`config.mk`:
```
export PLATFORM = ihp-sg13g2
export DESIGN_NAME = hssi_rst_seq_csr_flat
export DESIGN_NICKNAME = d
export VERILOG_FILES = /design/src/rtl/hssi_rst_seq_csr_if.sv /design/src/rtl/hssi_rst_seq_csr.sv /design/src/flat_wrapper.sv
export SDC_FILE = /design/constraint.sdc
export NUM_CORES = 2
export LEC_CHECK = 0
export BUFFER_PORTS_ARGS = -buffer_cell sg13g2_buf_2
export CAP_MARGIN = 20
export CORE_MARGIN = 18
export CORE_UTILIZATION = 47
export CTS_CLUSTER_SIZE = 5
export DETAILED_ROUTE_END_ITERATION = 6
export GPL_TIMING_DRIVEN = 0
export PLACE_DENSITY = 0.66
export SETUP_SLACK_MARGIN = 0.15
export SLEW_MARGIN = 0
export SYNTH_ARGS = -nofsm -noshare
export SYNTH_HDL_FRONTEND = slang
export SYNTH_SLANG_ARGS = --single-unit
```
`constraint.sdc`:
```
create_clock -name clk -period 17 [get_ports clk]
set_input_delay 2.55 -clock clk [delete_from_list [all_inputs] [get_ports clk]]
set_output_delay 2.55 -clock clk [all_outputs]
set_load 0.02 [all_outputs]
```
`src/rtl/hssi_rst_seq_csr_if.sv`:
```
// rtl/hssi_rst_seq_csr_if.sv - decoded CSR strobe bus between the HSSI wrapper and the reset sequencer
interface hssi_rst_seq_csr_if #(
  parameter int ADDR_WIDTH = 11
);
  logic                  csr_write;
  logic [ADDR_WIDTH-1:0] csr_waddr;
  logic [63:0]           csr_wdata;
  logic                  csr_read;
  logic [ADDR_WIDTH-1:0] csr_raddr;
  logic [63:0]           csr_readdata;
  logic                  csr_readdata_valid;

  modport master (
    output csr_write, csr_waddr, csr_wdata, csr_read, csr_raddr,
    input  csr_readdata, csr_readdata_valid
  );

  modport slave (
    input  csr_write, csr_waddr, csr_wdata, csr_read, csr_raddr,
    output csr_readdata, csr_readdata_valid
  );
endinterface

```
`src/rtl/hssi_rst_seq_csr.sv`:
```
// rtl/hssi_rst_seq_csr.sv - per-channel HSSI reset sequencer with its own 64-bit CSR bank
// Each channel walks IDLE -> WAIT_ACK -> WAIT_RDY -> IDLE with a shared programmable timeout.
module hssi_rst_seq_csr #(
  parameter int               NUM_CH      = 16,
  parameter int               ADDR_WIDTH  = 11,
  parameter int               TMO_W       = 20,
  parameter logic [TMO_W-1:0] TMO_DEFAULT = 20'hF_FFFF
) (
  input  logic                clk,
  input  logic                rst,
  hssi_rst_seq_csr_if.slave   csr,
  output logic [NUM_CH-1:0]   o_tx_rst,
  output logic [NUM_CH-1:0]   o_rx_rst,
  output logic [NUM_CH-1:0]   o_axis_tx_areset,
  output logic [NUM_CH-1:0]   o_axis_rx_areset,
  input  logic [NUM_CH-1:0]   i_tx_rst_ack,
  input  logic [NUM_CH-1:0]   i_rx_rst_ack,
  input  logic [NUM_CH-1:0]   i_rx_pcs_ready
);

  localparam int IW = ADDR_WIDTH - 3;
  localparam logic [IW-1:0] R_RST_REQ = IW'(0);
  localparam logic [IW-1:0] R_BUSY    = IW'(1);
  localparam logic [IW-1:0] R_DONE    = IW'(2);
  localparam logic [IW-1:0] R_TMO_ERR = IW'(3);
  localparam logic [IW-1:0] R_LIMIT   = IW'(4);
  localparam logic [IW-1:0] R_SCRATCH = IW'(5);

  typedef enum logic [1:0] {
    ST_IDLE     = 2'd0,
    ST_WAIT_ACK = 2'd1,
    ST_WAIT_RDY = 2'd2
  } ch_state_e;

  ch_state_e          state_q [NUM_CH];
  logic [TMO_W-1:0]   cnt_q   [NUM_CH];
  logic [NUM_CH-1:0]  tx_rst_q, rx_rst_q, axis_tx_q, axis_rx_q;

  logic [NUM_CH-1:0]  done_q, done_d;
  logic [NUM_CH-1:0]  tmo_q, tmo_d;
  logic [NUM_CH-1:0]  tmo_rdy_q, tmo_rdy_d;
  logic [TMO_W-1:0]   limit_q, limit_d;
  logic [63:0]        scratch_q, scratch_d;
  logic [63:0]        rd_data_q;
  logic               rd_valid_q;
  logic [63:0]        rd_word;

  logic [IW-1:0]      wr_idx, rd_idx;
  logic               wr_req, wr_done, wr_tmo, wr_limit, wr_scratch;
  logic [NUM_CH-1:0]  start, ack_exit, rdy_exit, tmo_hit, in_rdy, busy;
  logic               unused_addr_lsbs;

  assign wr_idx     = csr.csr_waddr[ADDR_WIDTH-1:3];
  assign rd_idx     = csr.csr_raddr[ADDR_WIDTH-1:3];
  assign wr_req     = csr.csr_write && (wr_idx == R_RST_REQ);
  assign wr_done    = csr.csr_write && (wr_idx == R_DONE);
  assign wr_tmo     = csr.csr_write && (wr_idx == R_TMO_ERR);
  assign wr_limit   = csr.csr_write && (wr_idx == R_LIMIT);
  assign wr_scratch = csr.csr_write && (wr_idx == R_SCRATCH);
  assign unused_addr_lsbs = ^{csr.csr_waddr[2:0], csr.csr_raddr[2:0]};

  // Exit conditions take priority over a timeout landing in the same cycle.
  always_comb begin
    start    = '0;
    ack_exit = '0;
    rdy_exit = '0;
    tmo_hit  = '0;
    in_rdy   = '0;
    busy     = '0;
    for (int c = 0; c < NUM_CH; c++) begin
      busy[c]     = (state_q[c] != ST_IDLE);
      in_rdy[c]   = (state_q[c] == ST_WAIT_RDY);
      start[c]    = wr_req && csr.csr_wdata[c] && (state_q[c] == ST_IDLE);
      ack_exit[c] = (state_q[c] == ST_WAIT_ACK) && i_tx_rst_ack[c] && i_rx_rst_ack[c];
      rdy_exit[c] = in_rdy[c] && i_rx_pcs_ready[c];
      tmo_hit[c]  = busy[c] && (limit_q != '0) && (cnt_q[c] >= limit_q)
                    && !ack_exit[c] && !rdy_exit[c];
    end
  end

  always_ff @(posedge clk or posedge rst) begin
    if (rst) begin
      for (int c = 0; c < NUM_CH; c++) begin
        state_q[c] <= ST_IDLE;
        cnt_q[c]   <= '0;
      end
      tx_rst_q  <= '0;
      rx_rst_q  <= '0;
      axis_tx_q <= '0;
      axis_rx_q <= '0;
    end else begin
      for (int c = 0; c < NUM_CH; c++) begin
        case (state_q[c])
          ST_IDLE: begin
            if (start[c]) begin
              state_q[c]   <= ST_WAIT_ACK;
              cnt_q[c]     <= '0;
              tx_rst_q[c]  <= 1'b1;
              rx_rst_q[c]  <= 1'b1;
              axis_tx_q[c] <= 1'b1;
              axis_rx_q[c] <= 1'b1;
            end
          end
          ST_WAIT_ACK, ST_WAIT_RDY: begin
            if (ack_exit[c]) begin
              state_q[c]  <= ST_WAIT_RDY;
              cnt_q[c]    <= '0;
              tx_rst_q[c] <= 1'b0;
              rx_rst_q[c] <= 1'b0;
            end else if (rdy_exit[c] || tmo_hit[c]) begin
              state_q[c]   <= ST_IDLE;
              cnt_q[c]     <= '0;
              tx_rst_q[c]  <= 1'b0;
              rx_rst_q[c]  <= 1'b0;
              axis_tx_q[c] <= 1'b0;
              axis_rx_q[c] <= 1'b0;
            end else if (cnt_q[c] != '1) begin
              cnt_q[c] <= cnt_q[c] + TMO_W'(1);
            end
          end
          default: begin
            state_q[c]   <= ST_IDLE;
            cnt_q[c]     <= '0;
            tx_rst_q[c]  <= 1'b0;
            rx_rst_q[c]  <= 1'b0;
            axis_tx_q[c] <= 1'b0;
            axis_rx_q[c] <= 1'b0;
          end
        endcase
      end
    end
  end

  // Sticky status: a hardware set in the same cycle as a W1C clear wins.
  always_comb begin
    done_d    = done_q;
    tmo_d     = tmo_q;
    tmo_rdy_d = tmo_rdy_q;
    limit_d   = limit_q;
    scratch_d = scratch_q;
    if (wr_done) done_d = done_d & ~csr.csr_wdata[NUM_CH-1:0];
    if (wr_tmo) begin
      tmo_d     = tmo_d & ~csr.csr_wdata[NUM_CH-1:0];
      tmo_rdy_d = tmo_rdy_d & ~csr.csr_wdata[32 +: NUM_CH];
    end
    if (wr_limit)   limit_d   = csr.csr_wdata[TMO_W-1:0];
    if (wr_scratch) scratch_d = csr.csr_wdata;
    done_d    = done_d | rdy_exit;
    tmo_d     = tmo_d | tmo_hit;
    tmo_rdy_d = (tmo_rdy_d & ~tmo_hit) | (tmo_hit & in_rdy);
  end

  always_comb begin
    rd_word = '0;
    case (rd_idx)
      R_BUSY:    rd_word[NUM_CH-1:0] = busy;
      R_DONE:    rd_word[NUM_CH-1:0] = done_q;
      R_TMO_ERR: begin
        rd_word[NUM_CH-1:0]  = tmo_q;
        rd_word[32 +: NUM_CH] = tmo_rdy_q;
      end
      R_LIMIT:   rd_word[TMO_W-1:0] = limit_q;
      R_SCRATCH: rd_word = scratch_q;
      default:   rd_word = '0;
    endcase
  end

  always_ff @(posedge clk or posedge rst) begin
    if (rst) begin
      done_q     <= '0;
      tmo_q      <= '0;
      tmo_rdy_q  <= '0;
      limit_q    <= TMO_DEFAULT;
      scratch_q  <= '0;
      rd_data_q  <= '0;
      rd_valid_q <= 1'b0;
    end else begin
      done_q     <= done_d;
      tmo_q      <= tmo_d;
      tmo_rdy_q  <= tmo_rdy_d;
      limit_q    <= limit_d;
      scratch_q  <= scratch_d;
      rd_valid_q <= csr.csr_read;
      rd_data_q  <= csr.csr_read ? rd_word : '0;
    end
  end

  assign csr.csr_readdata       = rd_data_q;
  assign csr.csr_readdata_valid = rd_valid_q;
  assign o_tx_rst         = tx_rst_q;
  assign o_rx_rst         = rx_rst_q;
  assign o_axis_tx_areset = axis_tx_q;
  assign o_axis_rx_areset = axis_rx_q;

endmodule
```
`src/flat_wrapper.sv`:
```
// flat-port wrapper written by rule: the top's interface ports become plain ports
module hssi_rst_seq_csr_flat 
#(
  parameter int               NUM_CH      = 16,
  parameter int               ADDR_WIDTH  = 11,
  parameter int               TMO_W       = 20,
  parameter logic [TMO_W-1:0] TMO_DEFAULT = 20'hF_FFFF
)
  (clk, rst, o_tx_rst, o_rx_rst, o_axis_tx_areset, o_axis_rx_areset, i_tx_rst_ack, i_rx_rst_ack, i_rx_pcs_ready, csr_csr_write, csr_csr_waddr, csr_csr_wdata, csr_csr_read, csr_csr_raddr, csr_csr_readdata, csr_csr_readdata_valid);
  hssi_rst_seq_csr_if #(.ADDR_WIDTH(ADDR_WIDTH)) csr_i ();
  input  logic clk;
  input  logic rst;
  output logic [NUM_CH-1:0] o_tx_rst;
  output logic [NUM_CH-1:0] o_rx_rst;
  output logic [NUM_CH-1:0] o_axis_tx_areset;
  output logic [NUM_CH-1:0] o_axis_rx_areset;
  input  logic [NUM_CH-1:0] i_tx_rst_ack;
  input  logic [NUM_CH-1:0] i_rx_rst_ack;
  input  logic [NUM_CH-1:0] i_rx_pcs_ready;
  input wire logic [$bits(csr_i.csr_write)-1:0] csr_csr_write;
  input wire logic [$bits(csr_i.csr_waddr)-1:0] csr_csr_waddr;
  input wire logic [$bits(csr_i.csr_wdata)-1:0] csr_csr_wdata;
  input wire logic [$bits(csr_i.csr_read)-1:0] csr_csr_read;
  input wire logic [$bits(csr_i.csr_raddr)-1:0] csr_csr_raddr;
  output wire logic [$bits(csr_i.csr_readdata)-1:0] csr_csr_readdata;
  output wire logic [$bits(csr_i.csr_readdata_valid)-1:0] csr_csr_readdata_valid;
  assign csr_i.csr_write = csr_csr_write;
  assign csr_i.csr_waddr = csr_csr_waddr;
  assign csr_i.csr_wdata = csr_csr_wdata;
  assign csr_i.csr_read = csr_csr_read;
  assign csr_i.csr_raddr = csr_csr_raddr;
  assign csr_csr_readdata = csr_i.csr_readdata;
  assign csr_csr_readdata_valid = csr_i.csr_readdata_valid;
  hssi_rst_seq_csr #(.NUM_CH(NUM_CH), .ADDR_WIDTH(ADDR_WIDTH), .TMO_W(TMO_W), .TMO_DEFAULT(TMO_DEFAULT)) u_core (.clk(clk), .rst(rst), .csr(csr_i), .o_tx_rst(o_tx_rst), .o_rx_rst(o_rx_rst), .o_axis_tx_areset(o_axis_tx_areset), .o_axis_rx_areset(o_axis_rx_areset), .i_tx_rst_ack(i_tx_rst_ack), .i_rx_rst_ack(i_rx_rst_ack), .i_rx_pcs_ready(i_rx_pcs_ready));
endmodule
```
`ihp-sg13g2_excerpts/config.mk`:
```
# Excerpt of ihp-sg13g2/config.mk
# A value set with ?= is a default, which the design's own settings replace.
export DONT_USE_CELLS += \
sg13g2_lgcp_1 \
sg13g2_sighold \
sg13g2_slgcp_1 \
sg13g2_dfrbp_2
export IO_PLACER_V ?= Metal2
export IO_PLACER_H ?= Metal3
export CORE_MARGIN ?= 17.5
export PLACE_DENSITY ?= 0.65
export MIN_ROUTING_LAYER    ?= Metal2
export MAX_ROUTING_LAYER    ?= Metal5
```
`ihp-sg13g2_excerpts/tech.lef`:
```
# Excerpt of ihp-sg13g2/lef/sg13g2_tech.lef
LAYER Metal1
  TYPE ROUTING ;
  DIRECTION HORIZONTAL ;
  PITCH 0.42 ;
  WIDTH 0.16 ;
END Metal1
LAYER Metal2
  TYPE ROUTING ;
  DIRECTION VERTICAL ;
  PITCH 0.48 ;
  WIDTH 0.20 ;
END Metal2
LAYER Metal3
  TYPE ROUTING ;
  DIRECTION HORIZONTAL ;
  PITCH 0.42 ;
  WIDTH 0.20 ;
END Metal3
LAYER Metal4
  TYPE ROUTING ;
  DIRECTION VERTICAL ;
  PITCH 0.48 ;
  WIDTH 0.20 ;
END Metal4
LAYER Metal5
  TYPE ROUTING ;
  DIRECTION HORIZONTAL ;
  PITCH 0.42 ;
  WIDTH 0.20 ;
END Metal5
# Excerpt of ihp-sg13g2/lef/sg13g2_stdcell.lef
SITE CoreSite
  CLASS CORE ;
  SIZE 0.48 BY 3.78 ;
END CoreSite
```
`ihp-sg13g2_excerpts/setRC.tcl`:
```
# Excerpt of ihp-sg13g2/setRC.tcl
# kohm/um and pF/um, for estimates until the routed wires are extracted.
set_layer_rc -layer Metal2 -resistance 2.53519E-03 -capacitance 1.69121E-04
set_layer_rc -layer Metal3 -resistance 1.54329E-03 -capacitance 1.82832E-04
set_layer_rc -layer Metal4 -resistance 6.31424E-04 -capacitance 1.66454E-04
set_layer_rc -layer Metal5 -resistance 6.84051E-04 -capacitance 8.57431E-05
set_wire_rc -signal -resistance 2.07259E-03 -capacitance 1.73072E-04
set_wire_rc -clock -resistance 2.48603E-03 -capacitance 1.44812E-04
```
`ihp-sg13g2_excerpts/cells.lib`:
```
/* An excerpt, not the whole library; the values are those that the flow read. Cells: for some kinds
   of gate, the type with the most instances after synthesis. Some cells of the worst setup path
   after synthesis are included. Some of that path's arcs have their delay table, with only the
   index points near the path's slews and loads. Where several tables fit an arc's edges, the
   slowest sets its delay; tables that set no delay on this path are left out. Everything else is
   left out. */
/* ihp-sg13g2/lib/sg13g2_stdcell_typ_1p20V_25C.lib */
library (sg13g2_stdcell_typ_1p20V_25C) {
  delay_model : table_lookup;
  capacitive_load_unit (1,pf);
  leakage_power_unit : "1pW";
  time_unit : "1ns";
  voltage_unit : "1V";
  nom_temperature : 25;
  nom_voltage : 1.2;
  operating_conditions (sg13g2_stdcell_typ_1p20V_25C) {
    process : 1;
    temperature : 25;
    voltage : 1.2;
  }
  lu_table_template (TIMING_DELAY_7x7ds1) {
    variable_1 : input_net_transition;
    variable_2 : total_output_net_capacitance;
  }
  cell (sg13g2_a21o_1) {
    area : 12.7008;
    pin (X) {
      direction : "output";
      function : "((A1*A2)+B1)";
      timing () {
        related_pin : "A2";
        timing_sense : positive_unate;
        timing_type : combinational;
        when : "!B1";
        cell_rise (TIMING_DELAY_7x7ds1) {
          index_1 ("0.0186, 0.0966");
          index_2 ("0.001, 0.0234");
          values ( \
            "0.0846909, 0.155278", \
            "0.117911, 0.188922" \
          );
        }
      }
    }
    pin (A1) {
      direction : "input";
      capacitance : 0.00271758;
    }
    pin (A2) {
      direction : "input";
      capacitance : 0.00280734;
    }
    pin (B1) {
      direction : "input";
      capacitance : 0.00263163;
    }
  }
  cell (sg13g2_a21oi_1) {
    area : 9.072;
    cell_leakage_power : 114.477;
    pin (Y) {
      direction : "output";
      function : "!((A1*A2)+B1)";
    }
    pin (A1) {
      direction : "input";
      capacitance : 0.00301392;
    }
    pin (A2) {
      direction : "input";
      capacitance : 0.00304949;
    }
    pin (B1) {
      direction : "input";
      capacitance : 0.00287829;
    }
  }
  cell (sg13g2_and4_1) {
    area : 14.5152;
    pin (X) {
      direction : "output";
      function : "(A*B*C*D)";
      timing () {
        related_pin : "C";
        timing_sense : positive_unate;
        timing_type : combinational;
        cell_rise (TIMING_DELAY_7x7ds1) {
          index_1 ("0.0186, 0.0966");
          index_2 ("0.001, 0.0234, 0.039");
          values ( \
            "0.135677, 0.218892, 0.264012", \
            "0.163985, 0.247489, 0.292928" \
          );
        }
      }
    }
    pin (A) {
      direction : "input";
      capacitance : 0.00236977;
    }
    pin (B) {
      direction : "input";
      capacitance : 0.00249579;
    }
    pin (C) {
      direction : "input";
      capacitance : 0.00249119;
    }
    pin (D) {
      direction : "input";
      capacitance : 0.00249915;
    }
  }
  cell (sg13g2_buf_1) {
    area : 7.2576;
    cell_leakage_power : 110.317;
    pin (X) {
      direction : "output";
      function : "A";
    }
    pin (A) {
      direction : "input";
      capacitance : 0.00226339;
    }
  }
  cell (sg13g2_buf_2) {
    area : 9.072;
    pin (X) {
      direction : "output";
      function : "A";
      timing () {
        related_pin : "A";
        timing_sense : positive_unate;
        timing_type : combinational;
        cell_rise (TIMING_DELAY_7x7ds1) {
          index_1 ("0.0186, 0.0966, 0.174");
          index_2 ("0.001, 0.0468");
          values ( \
            "0.0560683, 0.126202", \
            "0.0935084, 0.164723", \
            "0.117733, 0.190429" \
          );
        }
      }
    }
    pin (A) {
      direction : "input";
      capacitance : 0.00261926;
    }
  }
  cell (sg13g2_buf_8) {
    area : 23.5872;
    pin (X) {
      direction : "output";
      function : "A";
      timing () {
        related_pin : "A";
        timing_sense : positive_unate;
        timing_type : combinational;
        cell_rise (TIMING_DELAY_7x7ds1) {
          index_1 ("0.0186, 0.0966, 0.174");
          index_2 ("0.001, 0.1872");
          values ( \
            "0.0558704, 0.128711", \
            "0.0936785, 0.167695", \
            "0.118276, 0.194256" \
          );
        }
      }
    }
    pin (A) {
      direction : "input";
      capacitance : 0.00856578;
    }
  }
  cell (sg13g2_dfrbpq_1) {
    area : 48.9888;
    cell_leakage_power : 510.516;
    pin (Q) {
      direction : "output";
      function : "IQ";
    }
    pin (CLK) {
      direction : "input";
      capacitance : 0.00276968;
    }
    pin (D) {
      direction : "input";
      capacitance : 0.00141962;
    }
    pin (RESET_B) {
      direction : "input";
      capacitance : 0.00508666;
    }
    ff (IQ,IQN) {
      clear : "RESET_B'";
      clocked_on : "CLK";
      next_state : "D";
    }
  }
  cell (sg13g2_nand3b_1) {
    area : 12.7008;
    pin (Y) {
      direction : "output";
      function : "!(!A_N*B*C)";
      timing () {
        related_pin : "A_N";
        timing_sense : positive_unate;
        timing_type : combinational;
        cell_rise (TIMING_DELAY_7x7ds1) {
          index_1 ("0.0186, 0.0966");
          index_2 ("0.001, 0.0234");
          values ( \
            "0.0549079, 0.1195", \
            "0.088347, 0.153572" \
          );
        }
      }
    }
    pin (A_N) {
      direction : "input";
      capacitance : 0.00222256;
    }
    pin (B) {
      direction : "input";
      capacitance : 0.00297309;
    }
    pin (C) {
      direction : "input";
      capacitance : 0.00298984;
    }
  }
  cell (sg13g2_nor4_2) {
    area : 21.7728;
    pin (Y) {
      direction : "output";
      function : "!(A+B+C+D)";
      timing () {
        related_pin : "A";
        timing_sense : negative_unate;
        timing_type : combinational;
        cell_rise (TIMING_DELAY_7x7ds1) {
          index_1 ("0.0186, 0.0966");
          index_2 ("0.001, 0.0468, 0.078");
          values ( \
            "0.111204, 0.386114, 0.570494", \
            "0.13666, 0.41212, 0.597162" \
          );
        }
      }
    }
    pin (A) {
      direction : "input";
      capacitance : 0.00575888;
    }
    pin (B) {
      direction : "input";
      capacitance : 0.00571716;
    }
    pin (C) {
      direction : "input";
      capacitance : 0.00567206;
    }
    pin (D) {
      direction : "input";
      capacitance : 0.00553397;
    }
  }
}
```
* After elaboration in Yosys (flattened, before gate mapping)
Index checks and enable logic that the tools add are counted.
Word-level totals: bits in registers 581, input bits 138, output and inout bits 129
Cells by class: add/sub/neg operators 16, magnitude comparators 16, eq/ne operators 137, mux-type cells 249, bitwise operators 11, reductions and logical operators 295
Operators by type and width (number):
- two-way mux 20 bit | 64
- one-hot mux 20 bit (2 select lines) | 16
- adder 20 x 1 -> 20 bit (second input constant) | 16
- greater-or-equal comparator 20 bit | 16
- != test 20 bit (second input constant) | 16
- logical AND 1 bit | 149
- two-way mux 2 bit | 48
- bitwise AND 16 bit | 5
- one-hot mux 16 bit (5 select lines) | 1
- two-way mux 1 bit | 64
- two-way mux 16 bit | 4
- two-way mux 64 bit | 1
- != test 2 x 1 -> 1 bit (second input constant) | 32
- != test 4 x 1 -> 1 bit (second input constant) | 16
- one-hot mux 1 bit (2 select lines) | 32
- one-hot mux 2 bit (2 select lines) | 16
- AND reduction 2 bit | 32
- != test 3 x 1 -> 1 bit (second input constant) | 16
- inverter 16 bit | 3
- bitwise OR 16 bit | 3
- AND reduction 3 bit | 16
- equality test 2 x 1 -> 1 bit (second input constant) | 16
- equality test 2 bit (second input constant) | 16
- equality test 8 x 2 -> 1 bit (second input constant) | 4
- 13 further kinds | 122

* Logic depth before layout (Yosys ltp)
depth in word-level cells 10, gate-level depth with buffers 15

* Worst setup path before layout
Ideal clock, no wire load.
path type input to register, start point input csr_csr_waddr[9], end point register u_core.cnt_q[217] in the netlist's numbering, library setup time 0.125 ns, arrival time 3.930 ns, required time 16.875 ns, setup slack 12.945 ns, cell stages on the path 13, path buffers 5, cell sequence nor4_2 > nor2b_1 > buf_4 > and2_1 > buf_2 > a21o_1 > buf_4 > and4_1 > buf_8 > and4_1 > buf_8 > nand3b_1 > nand3_1
On the way: longest elaborated chain between the ends 6
Ends and longest elaborated chain:
- start, declared | RTL line flat_wrapper.sv:21 | input wire logic [$bits(csr_i.csr_waddr)-1:0] csr_csr_waddr;
- logical NOT 8 bit | RTL line hssi_rst_seq_csr.sv:55 | assign wr_req = csr.csr_write && (wr_idx == R_RST_REQ);
- logical AND 1 bit | RTL line hssi_rst_seq_csr.sv:55
- logical AND 1 bit (2 in a row) | RTL line hssi_rst_seq_csr.sv:73 | start[c] = wr_req && csr.csr_wdata[c] && (state_q[c] == ST_IDLE);
- != test 2 x 1 -> 1 bit (no line)
- AND reduction 2 bit (no line)
- end signal, assigned by index | RTL line hssi_rst_seq_csr.sv:118 | cnt_q[c] <= cnt_q[c] + TMO_W'(1);
- end, declared | RTL line hssi_rst_seq_csr.sv:36 | logic [TMO_W-1:0] cnt_q [NUM_CH];
Every way passes these cells. A chain may end at the register's enable or synchronous reset.

* Worst setup path after layout
start point input csr_csr_waddr[9], end point register u_core.cnt_q[119] in the netlist's numbering
Same word-level chain as after synthesis.

* Use of the excerpt's cells after synthesis
Cells by type:
- dfrbpq_1 | number 565, area of all instances 27678.7 um^2
- buf_1 | number 484, area of all instances 3512.7 um^2
- a21oi_1 | number 420, area of all instances 3810.2 um^2
- buf_2 | number 155, area of all instances 1406.2 um^2
- a21o_1 | number 92, area of all instances 1168.5 um^2
- and4_1 | number 39, area of all instances 566.1 um^2
- buf_8 | number 34, area of all instances 802.0 um^2
- nand3b_1 | number 33, area of all instances 419.1 um^2
- nor4_2 | number 12, area of all instances 261.3 um^2
- types not in the excerpt (28) | number 3011, area of all instances 28249.0 um^2
- total | number 4845, area of all instances 67873.7 um^2

* Worst setup path after synthesis, arc by arc
Ideal clock, no wire load.
Launch: path type input to register, arrival at the input port 2.5500 ns
Arc by arc:
- nor4_2 | arc A->Y, edge in and out fall->rise, input transition 0.0000 ns, fanout 3, load capacitance 0.0080 pF, cell delay 0.1470 ns
- nor2b_1 | arc B_N->Y, edge in and out rise->rise, input transition 0.1280 ns, fanout 1, load capacitance 0.0039 pF, cell delay 0.1310 ns
- buf_4 | arc A->X, edge in and out rise->rise, input transition 0.0520 ns, fanout 7, load capacitance 0.0201 pF, cell delay 0.1044 ns
- and2_1 | arc A->X, edge in and out rise->rise, input transition 0.0385 ns, fanout 1, load capacitance 0.0027 pF, cell delay 0.0796 ns
- buf_2 | arc A->X, edge in and out rise->rise, input transition 0.0280 ns, fanout 6, load capacitance 0.0188 pF, cell delay 0.0879 ns
- a21o_1 | arc A2->X, edge in and out rise->rise, input transition 0.0500 ns, fanout 1, load capacitance 0.0039 pF, cell delay 0.1071 ns
- buf_4 | arc A->X, edge in and out rise->rise, input transition 0.0331 ns, fanout 10, load capacitance 0.0300 pF, cell delay 0.1023 ns
- and4_1 | arc C->X, edge in and out rise->rise, input transition 0.0471 ns, fanout 1, load capacitance 0.0087 pF, cell delay 0.1747 ns
- buf_8 | arc A->X, edge in and out rise->rise, input transition 0.0611 ns, fanout 6, load capacitance 0.0181 pF, cell delay 0.0832 ns
- and4_1 | arc D->X, edge in and out rise->rise, input transition 0.0246 ns, fanout 1, load capacitance 0.0087 pF, cell delay 0.1703 ns
- buf_8 | arc A->X, edge in and out rise->rise, input transition 0.0610 ns, fanout 3, load capacitance 0.0084 pF, cell delay 0.0794 ns
- nand3b_1 | arc A_N->Y, edge in and out rise->rise, input transition 0.0200 ns, fanout 1, load capacitance 0.0029 pF, cell delay 0.0610 ns
- nand3_1 | arc A->Y, edge in and out rise->fall, input transition 0.0354 ns, fanout 1, load capacitance 0.0014 pF, cell delay 0.0521 ns
End of the path: arrival time 3.9300 ns, required time 16.8749 ns, setup slack 12.9449 ns

==> out/metrics.csv <==
stage,metric,value,unit
outcome,run status,finished with violations,
outcome,failing checks,fanout limit,
min_path,hold crit path type,flip-flop to flip-flop,
job,Max-Cap Viols,0,
clock_tree,H-tree depth,5,
final_layout,"commonest cells after routing, fill and taps aside","794 x buf_1, 565 x dfrbpq_1, 420 x a21oi_1",
critical_path,max incr delay on CP,430,ps
critical_path,WP buf/inv,10,
detailed_routing,Final ANT Viol Nets,0,
power_and_ir_drop,Pwr per Cell Area,59.57,nW/um2
critical_path,worst path cell trace,"buf_2, nor4_2, nor2b_1, buf_4, and2_1, buf_2, buf_4, buf_1, buf_4, buf_1, a21o_1, buf_2, buf_2, buf_1, a22oi_1",
die,Rows,100,
die,tapcells inserted,0,
placement,PortBufs,241,
synth,"FF+latch count, synth",565,
clock_tree,Post-CTS Setup Bufs,0,
sta,Max-slew headroom,0.7042,
final_layout,"most common cell after layout, fill and taps aside",buf_1,
detailed_routing,WL final,214400,um
final_layout,Multi-input gate area,31170,um2
grt,first-pass GRT wire length,300300,um
sta,Setup Total Neg Slack,0,ps
grt,total track usage,0.1566,
detailed_routing,vias post-DR,38730,
critical_path,critical path data arrival time,5410,ps
die,Die ar.,173100,um2
detailed_routing,Detailed Route Iter0 Violations,3572,
synth,Mapped Cells,4845,
die,die height,416.0,um
critical_path,"Max stage delay cell, worst path",buf_1,
synth,"Top FF cell, synth",dfrbpq_1,
grt,number of global-route vias before repair,35510,
critical_path,Setup crit end kind,flip-flop,
sta,max-fanout violation count,1,
sta,Final Max Slew Viols,0,
final_layout,P&R area growth vs syn,18.37,%
grt,initial antenna violation count,2,
sta,Max Fclk,193.8,MHz
critical_path,Worst Setup Start Kind,input port,
sta,final setup violation count,0,
sta,actual slew at the worst max-slew pin,741.7,ps
critical_path,"most used cell, CP",buf_2,
detailed_routing,router iterations before antenna repair,6,
critical_path,critical path type,input port to flip-flop,
sta,Setup Skew,21.73,ps
clock_tree,CTS Hold Bufs,0,
die,Placeable Area,143500,um2
final_layout,fill cell count,7882,
sta,RSZ-0062 raised after global routing,false,
clock_tree,TritonCTS clock tree,built,
final_layout,final net count,5698,
die,Die X,416.0,um
detailed_routing,wire length per cell,38.46,um
clock_tree,"CTS clk-pin slew, worst paths",20,ps
clock_tree,# resized after CTS,0,
power_and_ir_drop,total power,4.787,mW
synth,sequential area share after synthesis,0.4078,
synth,post-synth top area share,0.4078,
grt,grt ovf,0,
sta,final hold violation count,0,
clock_tree,clk sinks,565,
clock_tree,Num CTS Buffers,162,
synth,Syn Std Cell Area,67880,um2
synth,"top cells by area, synth","dfrbpq_1 41%, a21oi_1 5.6%, buf_1 5.2%",
placement,hpwl dp,165000,um
synth,post-synth top area cell,dfrbpq_1,
clock_tree,clock tree root driver cell,buf_16,
critical_path,Worst EP required,17250,ps
detailed_routing,drt drc,0,
final_layout,fraction of layout cells with a size suffix above 1,0.1337,
synth,Unique masters post-synth,37,
detailed_routing,vias per cell,6.948,
placement,GPL Wtd Cong,0.5176,
die,I/O pins,267,
clock_tree,clock latency on the worst-skew pair,410,ps
sta,min cycle time layout,5161,ps
synth,syn_nets,4983,
synth,Synth Area per Inst,14.01,um2
grt,pin count of the biggest net entering global routing,17,
critical_path,CP top delay family,buffers and inverters,
power_and_ir_drop,Max VDD drop,1.697,mV
final_layout,FF/Latch Area,27680,um2
critical_path,"Max FO, Critical Path",8,
die,starting density of the core,0.4730,
synth,YS warnings,1,
sta,Tcrit/Tclk final,0.3036,
power_and_ir_drop,Static Leakage,4483,nW
clock_tree,CTS Buffer Depth,4,
## worst paths after layout
| kind | startpoint | to | slack (ps) | cells past startpoint |
|---|---|---|---|---|
| setup / recovery | csr_csr_waddr[9] | u_core.cnt_q[119] | 11840 | 15 |
| hold / removal | u_core.scratch_q[54] | u_core.csr.csr_readdata[54] | 270 | 1 |
| setup reg to reg | u_core.limit_q[18] | u_core.cnt_q[264] | 13180 | 19 |
| hold reg to reg | u_core.scratch_q[54] | u_core.csr.csr_readdata[54] | 270 | 1 |
| max in group asynchronous | rst | u_core.limit_q[19] | 13000 | 8 |
| min in group asynchronous | rst | u_core.scratch_q[45] | 2920 | 4 |
## cell families (layout without fill, tap and decap cells)
logic type,count (synthesis),count (layout),share of synthesized area
other,0,1,0
XOR/XNOR,95,95,0.02032
multiplexers,87,87,0.02326
buffers and inverters,1088,1816,0.1331
AND/OR/NAND/NOR,1839,1839,0.2425
AO/OA/AOI/OAI,1171,1171,0.1730
flip-flops,565,565,0.4078
## cells in the mapped netlist, types with 33 or more instances
| master | number |
|---|---|
| a22oi_1 | 224 |
| or2_1 | 106 |
| o21ai_1 | 364 |
| buf_2 | 155 |
| buf_4 | 111 |
| inv_1 | 300 |
| nand3_1 | 153 |
| and3_1 | 59 |
| and4_1 | 39 |
| and2_1 | 181 |
| nor3_1 | 137 |
| nor4_1 | 52 |
| nor2b_1 | 68 |
| a21oi_1 | 420 |
| nand3b_1 | 33 |
| nand4_1 | 97 |
| nor2_1 | 407 |
| dfrbpq_1 | 565 |
| mux2_1 | 87 |
| buf_8 | 34 |
| xnor2_1 | 64 |
| nand2_1 | 357 |
| buf_1 | 484 |
| a221oi_1 | 71 |
| nand2b_1 | 94 |
| a21o_1 | 92 |
## power by group
group	switching, mW	internal [mW]
logic	0.484	0.260
clock network	0.580	1.51
registers	0.0292	1.92
total	1.09	3.69
## state kept, by name, indices dropped and copies added, names as in the netlist
register                       cells
u_core.csr.csr_readdata           64
u_core.scratch_q                  64
u_core.tmo_rdy_q                  16
u_core.o_axis_rx_areset            8
u_core.tmo_q                      16
u_core.cnt_q                     320
u_core.state_q                    32
u_core.done_q                     16
u_core.limit_q                    20
u_core.o_axis_tx_areset            8
u_core.csr.csr_readdata_valid      1
## final cells by class
class,instances,area share
buffer,785,0.09181
multi-input combinational,3192,0.3879
clock buffer,177,0.09992
sequential,565,0.3445
antenna,1,0.00006774
timing repair buffer,551,0.05521
inverter,303,0.02064
## per-layer routing
metal / vias to the layer above / global-route usage / part of all wire / wire [um]
Metal5: - / 0.001475 / 0.0084 / 1805
Metal4: 136 / 0.02339 / 0.11 / 24090
Metal3: 2380 / 0.2552 / 0.45 / 95900
Metal2: 18090 / 0.3574 / 0.43 / 92570
Metal1: 18120 / - / - / -
## through the flow
stage	instance area [um2]	setup slack [ps]	instances	hold WS, ps	util
4_1_cts	80350	11950	5573	262.4	0.5598
6_report	80350	11840	5574	265.2	0.5599
3_3_place_gp	70070	122.4	5086	256.2	0.4882
3_5_place_dp	72320	11540	5396	261.7	0.5039
5_1_grt	80350	11760	5573	273.3	0.5598
2_1_floorplan	67880	4760	4845	254.5	-
Power figures use the tool's default switching activity.
